### src/rtl/cpu_pkg.sv
// Shared encodings for the 8-bit accumulator computer: opcodes, sequencer
// states and ALU operation codes.
package cpu_pkg;

  localparam logic [2:0] OP_NOP = 3'd0;
  localparam logic [2:0] OP_LDA = 3'd1;
  localparam logic [2:0] OP_ADD = 3'd2;
  localparam logic [2:0] OP_SUB = 3'd3;
  localparam logic [2:0] OP_STA = 3'd4;
  localparam logic [2:0] OP_JMP = 3'd5;
  localparam logic [2:0] OP_JZ  = 3'd6;
  localparam logic [2:0] OP_HLT = 3'd7;

  typedef enum logic [2:0] {
    ST_IDLE   = 3'd0,
    ST_F_ADDR = 3'd1,
    ST_F_MEM  = 3'd2,
    ST_DECODE = 3'd3,
    ST_X_ADDR = 3'd4,
    ST_X_MEM  = 3'd5,
    ST_HALTED = 3'd6,
    ST_FAULT  = 3'd7
  } state_t;

  localparam logic [1:0] ALU_PASS = 2'b00;
  localparam logic [1:0] ALU_ADD  = 2'b01;
  localparam logic [1:0] ALU_SUB  = 2'b10;

  // Alu selection for the accumulator-loading opcodes; STA never loads ACC.
  function automatic logic [1:0] alu_for(logic [2:0] op);
    case (op)
      OP_ADD:  return ALU_ADD;
      OP_SUB:  return ALU_SUB;
      default: return ALU_PASS;
    endcase
  endfunction

endpackage

### src/rtl/mem_wait_timer.sv
// Watchdog for memory handshakes: counts cycles spent waiting for mem_rdy and
// flags the last allowed cycle. TIMEOUT=0 disables it entirely.
module mem_wait_timer #(
  parameter int TIMEOUT = 16
) (
  input  logic clk,
  input  logic rst,
  input  logic clear,
  input  logic count_en,
  output logic expired
);

  localparam int CW = (TIMEOUT > 0) ? $clog2(TIMEOUT + 1) : 1;
  localparam logic [CW-1:0] LAST = CW'((TIMEOUT > 0) ? TIMEOUT - 1 : 0);

  logic [CW-1:0] count;

  // Saturates at LAST; the sequencer leaves the wait state before it matters.
  always_ff @(posedge clk or posedge rst) begin
    if (rst) begin
      count <= '0;
    end else if (clear) begin
      count <= '0;
    end else if (count_en && count != LAST) begin
      count <= count + CW'(1);
    end
  end

  assign expired = (TIMEOUT > 0) && (count == LAST);

endmodule

### src/rtl/control_sequencer.sv
// Fetch/decode/execute sequencer for the 8-bit accumulator computer. Outputs
// are decoded from the state, IR, zero flag and mem_rdy.
module control_sequencer
  import cpu_pkg::*;
#(
  parameter int ADDR_W  = 5,
  parameter int DATA_W  = 8,
  parameter int TIMEOUT = 16
) (
  input  logic              clk,
  input  logic              rst,
  input  logic              run,
  input  logic [DATA_W-1:0] instr,
  input  logic              zero,
  input  logic              mem_rdy,
  output logic              pc_inc,
  output logic              jmp,
  output logic [ADDR_W-1:0] jmp_add,
  output logic              mar_load,
  output logic              mar_src,
  output logic              mem_rd,
  output logic              mem_wr,
  output logic              ir_load,
  output logic              acc_load,
  output logic [1:0]        alu_op,
  output logic              halted,
  output logic              fault,
  output logic [2:0]        state_o
);

  state_t            state;
  logic [2:0]        opcode;
  logic [ADDR_W-1:0] operand;
  logic              in_mem;
  logic              wd_expired;

  assign opcode  = instr[DATA_W-1 -: 3];
  assign operand = instr[ADDR_W-1:0];
  assign in_mem  = (state == ST_F_MEM) || (state == ST_X_MEM);

  mem_wait_timer #(
    .TIMEOUT (TIMEOUT)
  ) u_timer (
    .clk      (clk),
    .rst      (rst),
    .clear    (!in_mem),
    .count_en (in_mem && !mem_rdy),
    .expired  (wd_expired)
  );

  always_ff @(posedge clk or posedge rst) begin
    if (rst) begin
      state <= ST_IDLE;
    end else begin
      case (state)
        ST_IDLE:   if (run) state <= ST_F_ADDR;
        ST_F_ADDR: state <= ST_F_MEM;
        ST_F_MEM: begin
          // A ready on the final allowed cycle still completes the access.
          if (mem_rdy)         state <= ST_DECODE;
          else if (wd_expired) state <= ST_FAULT;
        end
        ST_DECODE: begin
          case (opcode)
            OP_NOP, OP_JMP, OP_JZ: state <= ST_F_ADDR;
            OP_HLT:                state <= ST_HALTED;
            default:               state <= ST_X_ADDR;
          endcase
        end
        ST_X_ADDR: state <= ST_X_MEM;
        ST_X_MEM: begin
          if (mem_rdy)         state <= ST_F_ADDR;
          else if (wd_expired) state <= ST_FAULT;
        end
        ST_HALTED: state <= ST_HALTED;
        ST_FAULT:  state <= ST_FAULT;
        default:   state <= ST_IDLE;
      endcase
    end
  end

  always_comb begin
    pc_inc   = 1'b0;
    jmp      = 1'b0;
    jmp_add  = '0;
    mar_load = 1'b0;
    mar_src  = 1'b0;
    mem_rd   = 1'b0;
    mem_wr   = 1'b0;
    ir_load  = 1'b0;
    acc_load = 1'b0;
    alu_op   = ALU_PASS;
    halted   = 1'b0;
    fault    = 1'b0;
    case (state)
      ST_F_ADDR: mar_load = 1'b1;
      ST_F_MEM: begin
        mem_rd  = 1'b1;
        ir_load = mem_rdy;
        pc_inc  = mem_rdy;
      end
      ST_DECODE: begin
        if (opcode == OP_JMP)     jmp = 1'b1;
        else if (opcode == OP_JZ) jmp = zero;
        if (jmp) jmp_add = operand;
      end
      ST_X_ADDR: begin
        mar_load = 1'b1;
        mar_src  = 1'b1;
      end
      ST_X_MEM: begin
        if (opcode == OP_STA) begin
          mem_wr = 1'b1;
        end else begin
          mem_rd   = 1'b1;
          acc_load = mem_rdy;
          if (mem_rdy) alu_op = alu_for(opcode);
        end
      end
      ST_HALTED: halted = 1'b1;
      ST_FAULT:  fault  = 1'b1;
      default: ;
    endcase
  end

  assign state_o = state;

endmodule
### config.mk
export PLATFORM = ihp-sg13g2
export DESIGN_NAME = control_sequencer
export DESIGN_NICKNAME = d
export VERILOG_FILES = /design/src/rtl/cpu_pkg.sv /design/src/rtl/mem_wait_timer.sv /design/src/rtl/control_sequencer.sv
export SDC_FILE = /design/constraint.sdc
export NUM_CORES = 1
export LEC_CHECK = 0
export BUFFER_PORTS_ARGS = -buffer_cell sg13g2_buf_2
export CAP_MARGIN = 20
export CORE_AREA = 25 25 88 91
export DETAILED_ROUTE_END_ITERATION = 12
export DIE_AREA = 0 0 113 116
export GPL_TIMING_DRIVEN = 1
export PLACE_DENSITY = 0.56
export SLEW_MARGIN = 10
export SYNTH_ARGS = -nofsm -noshare
export SYNTH_HDL_FRONTEND = slang
export SYNTH_SLANG_ARGS = --single-unit
### constraint.sdc
create_clock -name clk -period 1.4 [get_ports clk]
set_clock_uncertainty 0.1 [all_clocks]
set_input_delay 0.14 -clock clk [delete_from_list [all_inputs] [get_ports clk]]
set_output_delay 0.14 -clock clk [all_outputs]
set_load 0.02 [all_outputs]
==> results of run 1 <==
## final timing paths
kind                                          to  slack, ns  cells past startpoint
worst max-delay path                     ir_load       0.17                      5
worst min-delay path                  state_o[1]       0.12                      3
worst max register to register  u_timer.count[4]       0.34                      5
worst min register to register  u_timer.count[3]       0.20                      2
max in group asynchronous       u_timer.count[0]       0.87                      2
min in group asynchronous             state_o[1]       0.30                      2
## layer usage
| metal | up-vias | track usage | wire length [microns] |
|---|---|---|---|
| Metal2 | 259 | 0.0788 | 1610 |
| Metal3 | 9 | 0.0552 | 1360 |
| Metal5 | - | 0 | 0 |
| Metal4 | 0 | 0 | 17 |
| Metal1 | 356 | - | - |
## state kept, by name, indices dropped and copies added (netlist names)
signal,flops
state_o,3
u_timer.count,5
## cell families (layout without fill, tap and decap cells)
group	Yosys count	after routing	synth area share
simple gates	49	49	0.441
compound gates	14	14	0.124
buf+inv	10	44	0.0756
flops	8	8	0.347
xor+xnor	1	1	0.0129
## worst reg2reg max path, stage delays in order, from the launching register on
cell and delay, ns:
dfrbpq_1 0.23, buf_1 0.15, nor2b_2 0.15, nand2_2 0.08, and2_2 0.13, nor3_2 0.09
## power breakdown
part           internal, mW  total (mW)  switching (mW)
clock                0.0424      0.0914          0.0489
sequential            0.299       0.299               0
combinational        0.0125      0.0286          0.0161
total                 0.354       0.419          0.0650
## stage by stage
stage               instances   util  setup slack [ns]  area [sq um]  power, mW
floorplan                  82      -             0.289          1130      0.314
global placement          113  0.346             0.363          1390      0.331
detailed placement        113  0.346             0.349          1390      0.332
CTS                       116  0.353             0.162          1420      0.423
global route              116  0.353            0.0593          1420      0.434
finish                    116  0.353             0.174          1420      0.419
## layout make-up
cell class,count,area [sq um],area share
Clock buffer,3,27.2,0.0192
Inverter,7,39.9,0.0282
Multi-Input combinational cell,64,651,0.460
Sequential cell,8,392,0.277
Timing Repair Buffer,34,305,0.215
## cells in the mapped netlist (2+ instances only)
| cell type | count |
|---|---|
| nor2_1 | 9 |
| and2_1 | 8 |
| dfrbpq_1 | 8 |
| o21ai_1 | 7 |
| inv_1 | 6 |
| nand2_1 | 6 |
| a21oi_1 | 4 |
| nor3_2 | 4 |
| nor4_1 | 3 |
| a221oi_1 | 2 |
| nand2_2 | 2 |
| nand3_1 | 2 |
| nand3b_1 | 2 |
| nor2b_2 | 2 |
| nor3_1 | 2 |
| or3_1 | 2 |
==> impl_results.md, run 1 <==
- Status: complete, no violations
- CP max FO: 6
- Crit-path leading delay family: simple AND/OR/NAND/NOR gates
- Pin count of the biggest net entering global routing: 9
- Post-synthesis sequential area ratio: 0.347
- Commonest register cell after synthesis: dfrbpq_1
- Initial core utilization: 0.281
- Tightest Pin Transition: 0.260 ns
- Latest clock arrival within the worst-skew pair: 0.15 ns
- First-pass DRT Iterations: 4
- Fmax: 0.816 GHz
- RSZ-0062 raised after global routing: false
- Max Root-Sink Buffers: 2
- Post-DR vias/cell: 5.38
- Worst EP required: 1.16 ns
- Synth area leaders: dfrbpq_1 (35%), and2_1 (6.4%), nor2_1 (5.8%), nor3_2 (5.8%), o21ai_1 (5.6%)
- Post-CTS sizing: 0
- CP Class: reg2out
- Ant diodes: 0
- Mapped Avg Cell Area: 13.8 sq um
- Global-route wire length before repair: 4570 microns
- HPWL Detailed: 2580 microns
- # clock sinks: 8
- Die ar.: 13100 sq um
- Final wirelength: 2980 microns
- Slew Limit Fails: 0
- Commonest non-fill, non-tap cell in the layout: buf_2
- Post-route setup TNS: 0 ns
- Endpoints failing setup: 0
- Worst setup path startpoint: state_o[1]
- DRT iter0 DRCs: 40
- # DRC: 0
- # hold bufs at CTS: 0
- Layout Nets: 131
- Vias in the first global route: 652
- Crit-path slowest cell: dfrbpq_1
- CP peak stage delay: 0.23 ns
- Area fraction of the dominant cell type after synthesis: 0.347
- Postcts setup bufs: 0
- Leak Pwr: 165 nW
- Tcrit/Tclk final: 0.876
- WL/cell: 25.7 microns
- HP Class: in2reg
- Chip Width: 113 microns
- Syn nets: 95
- Hold path start: instr[5]
- Hold Slack: 0.123 ns
- Critical Path, Cell by Cell: buf_1 > nor2b_2 > nand2_2 > nor2_1 > buf_2
- Placeable core area: 4010 sq um
- Share of cells above drive strength 1: 0.414
- Synth area leader: dfrbpq_1
- Relative slew slack: 0.896
- Fin crit period: 1.23 ns
- RD Place Congestion: 0.565
- Total CTS buffers: 3
- P per Cell Area: 296 nW/um^2
- Total congestion overflow: 0
- Gate Count Post-Synth: 82
- Worst-path clk slew: 0.05 ns
- Reg2reg start: state_o[1]
- Fill cells: 284
- Synth cell types: 29
- Antenna Violating Nets Remaining: 0
- Worst path bufs/invs: 2
- Yosys reg bits: 8
- CTS tree: built
- Startpoint types: flop
- # port buffers: 32
- Via Count: 624
- Commonest non-fill, non-tap cells in the layout: buf_2 (35), nor2_1 (9), and2_1 (8), dfrbpq_1 (8), o21ai_1 (7)
- Endpoints failing hold: 0
- Max-fanout violation count: 0
- Synthesis Warnings: 1
- Tapcell count: 0
- Max IR drop VDD: 0.00221 V
- # H-tree levels: 1
- Synthesis-to-finish area growth: 25.4%
- Row count: 17
- Post-synthesis cell area: 1130 sq um
- Die Y: 116 microns
- Crit end category: output port
- Max cap viols: 0
- Gr usage total: 0.0330
- CTS Root Cell: buf_2
- Worst path arrival time: 0.99 ns
- # IOs: 33
- Antenna violations before repair: 0
No activity file was read; power rests on OpenSTA's default activity.
==> run 2, diff against run 1 <==
--- a/config.mk
+++ b/config.mk
@@ -11,7 +11,7 @@
 export DETAILED_ROUTE_END_ITERATION = 12
 export DIE_AREA = 0 0 113 116
 export GPL_TIMING_DRIVEN = 1
-export PLACE_DENSITY = 0.56
+export PLACE_DENSITY = 0.48
 export SLEW_MARGIN = 10
 export SYNTH_ARGS = -nofsm -noshare
 export SYNTH_HDL_FRONTEND = slang
==> impl_results.md, run 2 (same netlist as run 1, synthesis figures left out) <==
- Layout Nets: 131 (unchanged)
- Slew Limit Fails: 0 (unchanged)
- Status: complete, no violations (unchanged)
- Max IR drop VDD: 0.000860 V (was 0.00221 V)
- Worst path bufs/invs: 1 (was 2)
- CP peak stage delay: 0.25 ns (was 0.23 ns)
- Startpoint types: flop (unchanged)
- Tcrit/Tclk final: 0.864 (was 0.876)
- Commonest non-fill, non-tap cells in the layout: buf_2 (35), nor2_1 (9), and2_1 (8), dfrbpq_1 (8), o21ai_1 (7) (unchanged)
- Post-route setup TNS: 0 ns (unchanged)
- Post-DR vias/cell: 5.75 (was 5.38)
- Row count: 17 (unchanged)
- Max Root-Sink Buffers: 2 (unchanged)
- Leak Pwr: 164 nW (was 165 nW)
- Die Y: 116 microns (unchanged)
- Vias in the first global route: 724 (was 652)
- Fmax: 0.827 GHz (was 0.816 GHz)
- Initial core utilization: 0.281 (unchanged)
- Share of cells above drive strength 1: 0.414 (unchanged)
- Place WS: 0.353 ns (was 0.349 ns)
- Largest register FFs: 5 (unchanged)
- Gr usage total: 0.0341 (was 0.0330)
- # hold bufs at CTS: 0 (unchanged)
- Relative slew slack: 0.893 (was 0.896)
- Chip Width: 113 microns (unchanged)
- RD Place Congestion: 0.595 (was 0.565)
- Commonest non-fill, non-tap cell in the layout: buf_2 (unchanged)
- # clock sinks: 8 (unchanged)
- Antenna Violating Nets Remaining: 0 (unchanged)
- Metal4 WL: 47 microns (was 17 microns)
- First-pass DRT Iterations: 4 (unchanged)
- Die ar.: 13100 sq um (unchanged)
- Global-route wire length before repair: 4830 microns (was 4570 microns)
- WL/cell: 26.3 microns (was 25.7 microns)
- Pin count of the biggest net entering global routing: 9 (unchanged)
- Antenna violations before repair: 0 (unchanged)
- Total CTS buffers: 3 (unchanged)
- CP Class: reg2out (unchanged)
- Register name with the most flops: u_timer.count (unchanged)
- P per Cell Area: 299 nW/um^2 (was 296 nW/um^2)
- Endpoints failing hold: 0 (unchanged)
- Crit-path leading delay family: simple AND/OR/NAND/NOR gates (unchanged)
- Final Power: 0.423 mW (was 0.419 mW)
- Tapcell count: 0 (unchanged)
- Max-fanout violation count: 0 (unchanged)
- CP max FO: 7 (was 6)
- Max cap viols: 0 (unchanged)
- Metal2 WL: 1450 microns (was 1610 microns)
- HPWL Detailed: 2590 microns (was 2580 microns)
- Fin crit period: 1.21 ns (was 1.23 ns)
- Crit-path slowest cell: dfrbpq_1 (unchanged)
- Critical Path, Cell by Cell: and2_1 > nand2_2 > nor4_1 > buf_2 (was buf_1 > nor2b_2 > nand2_2 > nor2_1 > buf_2)
- Fill cells: 288 (was 284)
- Crit end category: output port (unchanged)
- Setup ws final: 0.190 ns (was 0.174 ns)
- Tightest Pin Transition: 0.269 ns (was 0.260 ns)
- Final wirelength: 3050 microns (was 2980 microns)
- Total congestion overflow: 0 (unchanged)
- Endpoints failing setup: 0 (unchanged)
- DRT iter0 DRCs: 53 (was 40)
- Ant diodes: 0 (unchanged)
- Latest clock arrival within the worst-skew pair: 0.15 ns (about the same)
- Postcts setup bufs: 0 (unchanged)
- Worst path arrival time: 0.97 ns (was 0.99 ns)
- CTS Root Cell: buf_2 (unchanged)
- Worst-path clk slew: 0.05 ns (about the same)
- RSZ-0062 raised after global routing: false (unchanged)
- Metal3 wire length: 1560 microns (was 1360 microns)
- # DRC: 0 (unchanged)
- Via Count: 667 (was 624)
- HP Class: in2reg (unchanged)
- CTS tree: built (unchanged)
- Worst EP required: 1.16 ns (about the same)
- # IOs: 33 (unchanged)
- # port buffers: 32 (unchanged)
- Placeable core area: 4010 sq um (unchanged)
- Post-CTS sizing: 0 (unchanged)
- Synthesis-to-finish area growth: 25.4% (unchanged)
- # H-tree levels: 1 (unchanged)
## run 2: cell counts in the layout (fill, tap and decap cells not counted)
Identical to the previous run, type by type.
## run 2: cell type report
| type | instances | area [sq um] | share of cell area |
|---|---|---|---|
| multi-input combinational | 64 | 651 | 0.460 |
| sequential | 8 | 392 | 0.277 |
| timing repair buffer | 34 | 305 | 0.215 |
| inverter | 7 | 39.9 | 0.0282 |
| clock buffer | 3 | 27.2 | 0.0192 |
## run 2: per-layer routing
| metal | global-route usage | up-vias | part of all wire |
|---|---|---|---|
| Metal4 | 0 | 0 | 0.015 |
| Metal1 | - | 356 | - |
| Metal5 | 0 | - | 0 |
| Metal2 | 0.0795 | 298 | 0.47 |
| Metal3 | 0.0588 | 13 | 0.51 |
## run 2: metrics by stage
| step | utilization | instances | hold slack [ns] | cell area, sq um |
|---|---|---|---|---|
| 2_1_floorplan | - | 82 | 0.158 | 1130 |
| 3_3_place_gp | 0.346 | 113 | 0.189 | 1390 |
| 3_5_place_dp | 0.346 | 113 | 0.184 | 1390 |
| 4_1_cts | 0.353 | 116 | 0.129 | 1420 |
| 5_1_grt | 0.353 | 116 | 0.140 | 1420 |
| 6_report | 0.353 | 116 | 0.128 | 1420 |
## run 2: path summary, 6_finish.rpt
check | cells past startpoint | from | end | slack (ns)
max | 4 | state_o[0] | alu_op[1] | 0.19
min reg2reg | 2 | u_timer.count[3] | u_timer.count[3] | 0.20
max in group asynchronous | 2 | rst | u_timer.count[2] | 0.88
min in group asynchronous | 2 | rst | state_o[1] | 0.30
max reg2reg | 4 | u_timer.count[2] | state_o[1] | 0.35
min | 3 | instr[5] | state_o[1] | 0.13
## run 2: worst min-delay path, delay by kind of cell
kind                   cells  cell delay [ns]
and+or+nand+nor            1             0.05
buffers and inverters      1             0.08
AOI/OAI and AO/OA          1             0.07
## run 2: where the power goes
group / internal [mW] / switching (mW)
registers: 0.299 / 0
logic: 0.0125 / 0.0159
clock network: 0.0425 / 0.0532
==> run 3, diff against run 2 <==
--- a/config.mk
+++ b/config.mk
@@ -7,11 +7,13 @@
 export LEC_CHECK = 0
 export BUFFER_PORTS_ARGS = -buffer_cell sg13g2_buf_2
 export CAP_MARGIN = 20
-export CORE_AREA = 25 25 88 91
+export CELL_PAD_IN_SITES_DETAIL_PLACEMENT = 1
+export CELL_PAD_IN_SITES_GLOBAL_PLACEMENT = 2
+export CORE_MARGIN = 25
+export CORE_UTILIZATION = 29
 export DETAILED_ROUTE_END_ITERATION = 12
-export DIE_AREA = 0 0 113 116
 export GPL_TIMING_DRIVEN = 1
-export PLACE_DENSITY = 0.48
+export PLACE_DENSITY_LB_ADDON = 0.1
 export SLEW_MARGIN = 10
 export SYNTH_ARGS = -nofsm -noshare
 export SYNTH_HDL_FRONTEND = slang
==> impl_results.md, run 3 (same netlist as run 1, synthesis figures left out) <==
- DRT iter0 DRCs: 35 (was 53)
- CP Class: reg2out (unchanged)
- Placed standard-cell area: 1390 sq um (unchanged)
- First-pass DRT Iterations: 3 (was 4)
- Via Count: 644 (was 667)
- CTS tree: built (unchanged)
- # IOs: 33 (unchanged)
- Max-fanout violation count: 0 (unchanged)
- Fin crit period: 1.22 ns (was 1.21 ns)
- # hold bufs at CTS: 0 (unchanged)
- Metal4 WL: 34 microns (was 47 microns)
- P per Cell Area: 299 nW/um^2 (about the same)
- Leak Pwr: 139 nW (was 164 nW)
- Fmax: 0.821 GHz (was 0.827 GHz)
- Slew Limit Fails: 0 (unchanged)
- Metal3 wire length: 1510 microns (was 1560 microns)
- Endpoints failing hold: 0 (unchanged)
- Relative slew slack: 0.903 (was 0.893)
- Die ar.: 12600 sq um (was 13100 sq um)
- Post-route setup TNS: 0 ns (unchanged)
- Final wirelength: 3200 microns (was 3050 microns)
- Max cap viols: 0 (unchanged)
- CTS Root Cell: buf_2 (unchanged)
- Die Y: 112 microns (was 116 microns)
- # port buffers: 32 (unchanged)
- Status: complete, no violations (unchanged)
- Crit end category: output port (unchanged)
- Latest clock arrival within the worst-skew pair: 0.16 ns (was 0.15 ns)
- Tapcell count: 0 (unchanged)
- Post-CTS sizing: 0 (unchanged)
- RD Place Congestion: 0.505 (was 0.595)
- Commonest non-fill, non-tap cells in the layout: buf_2 (35), nor2_1 (9), and2_1 (8), dfrbpq_1 (8), o21ai_1 (7) (unchanged)
- Gr usage total: 0.0366 (was 0.0341)
- Synthesis-to-finish area growth: 25.4% (unchanged)
- Metal2 WL: 1660 microns (was 1450 microns)
- HPWL Detailed: 2640 microns (was 2590 microns)
- Startpoint types: flop (unchanged)
- Commonest non-fill, non-tap cell in the layout: buf_2 (unchanged)
- # H-tree levels: 1 (unchanged)
- Total congestion overflow: 0 (unchanged)
- Chip Width: 112 microns (was 113 microns)
- Tightest Pin Transition: 0.244 ns (was 0.269 ns)
- Worst-path clk slew: 0.05 ns (about the same)
- Pin count of the biggest net entering global routing: 9 (unchanged)
- Register name with the most flops: u_timer.count (unchanged)
- Antenna violations before repair: 0 (unchanged)
- Max IR drop VDD: 0.00330 V (was 0.000860 V)
- Ant diodes: 0 (unchanged)
- Final Instance Area: 1420 sq um (unchanged)
- Tcrit/Tclk final: 0.870 (was 0.864)
- Placeable core area: 3740 sq um (was 4010 sq um)
- Total CTS buffers: 3 (unchanged)
- GRT Metal4 Usage: 0 (unchanged)
- Worst path arrival time: 0.98 ns (was 0.97 ns)
- CP max FO: 6 (was 7)
- R2R setup slack: 0.41 ns (was 0.35 ns)
- Metal3 Use GR: 0.0618 (was 0.0588)
- Global-route wire length before repair: 4830 microns (unchanged)
- Post-DR vias/cell: 5.55 (was 5.75)
- Metal2 global-route usage: 0.0874 (was 0.0795)
- Busiest grt layer: Metal2 (unchanged)
- Largest register FFs: 5 (unchanged)
- # clock sinks: 8 (unchanged)
- Vias in the first global route: 731 (was 724)
- RSZ-0062 raised after global routing: false (unchanged)
- Row count: 16 (was 17)
- Postcts setup bufs: 0 (unchanged)
- Antenna Violating Nets Remaining: 0 (unchanged)
- WL/cell: 27.6 microns (was 26.3 microns)
- # DRC: 0 (unchanged)
- Fill cells: 298 (was 288)
- Share of cells above drive strength 1: 0.414 (unchanged)
- Initial core utilization: 0.301 (was 0.281)
- HP Class: in2reg (unchanged)
- Worst EP required: 1.16 ns (about the same)
- Layout Nets: 131 (unchanged)
- Max Root-Sink Buffers: 2 (unchanged)
- Endpoints failing setup: 0 (unchanged)
-- run 3: path summary, 6_finish.rpt --
path,from,end,depth (start not counted)
worst min-delay path,instr[5],state_o[1],3
worst min register to register,u_timer.count[3],u_timer.count[3],2
worst max-delay path,state_o[2],jmp_add[1],5
min in group asynchronous,rst,state_o[2],2
max in group asynchronous,rst,u_timer.count[3],2
worst max register to register,u_timer.count[2],state_o[1],4
-- run 3: area by class of cell --
type | instances | area, sq um | area share
timing repair buffer | 34 | 305 | 0.215
multi-input combinational | 64 | 651 | 0.460
inverter | 7 | 39.9 | 0.0282
sequential | 8 | 392 | 0.277
clock buffer | 3 | 27.2 | 0.0192
-- run 3: power breakdown --
group	switching [mW]	internal [mW]
Sequential	0	0.299
Clock	0.0522	0.0424
Combinational	0.0162	0.0125
-- run 3: per-stage QoR --
| stage | setup slack [ns] | utilization | std cells | hold WS, ns | total power, mW |
|---|---|---|---|---|---|
| 3_5_place_dp | 0.355 | 0.371 | 113 | 0.191 | 0.332 |
| 6_report | 0.182 | 0.378 | 116 | 0.112 | 0.423 |
| 3_3_place_gp | 0.370 | 0.371 | 113 | 0.184 | 0.332 |
| 2_1_floorplan | 0.289 | - | 82 | 0.158 | 0.314 |
| 5_1_grt | 0.0859 | 0.378 | 116 | 0.108 | 0.438 |
| 4_1_cts | 0.161 | 0.378 | 116 | 0.108 | 0.424 |
-- run 3: layer usage --
| metal | vias to the layer above | part of all wire |
|---|---|---|
| Metal1 | 354 | - |
| Metal2 | 284 | 0.52 |
| Metal3 | 6 | 0.47 |
| Metal4 | 0 | 0.011 |
| Metal5 | - | 0 |
-- run 3: worst max-delay path: stages, from the launching register on --
cell      delay (ns)
dfrbpq_1        0.21
nand2b_2        0.14
nor2_2          0.07
and3_1          0.18
and2_1          0.12
buf_2           0.10
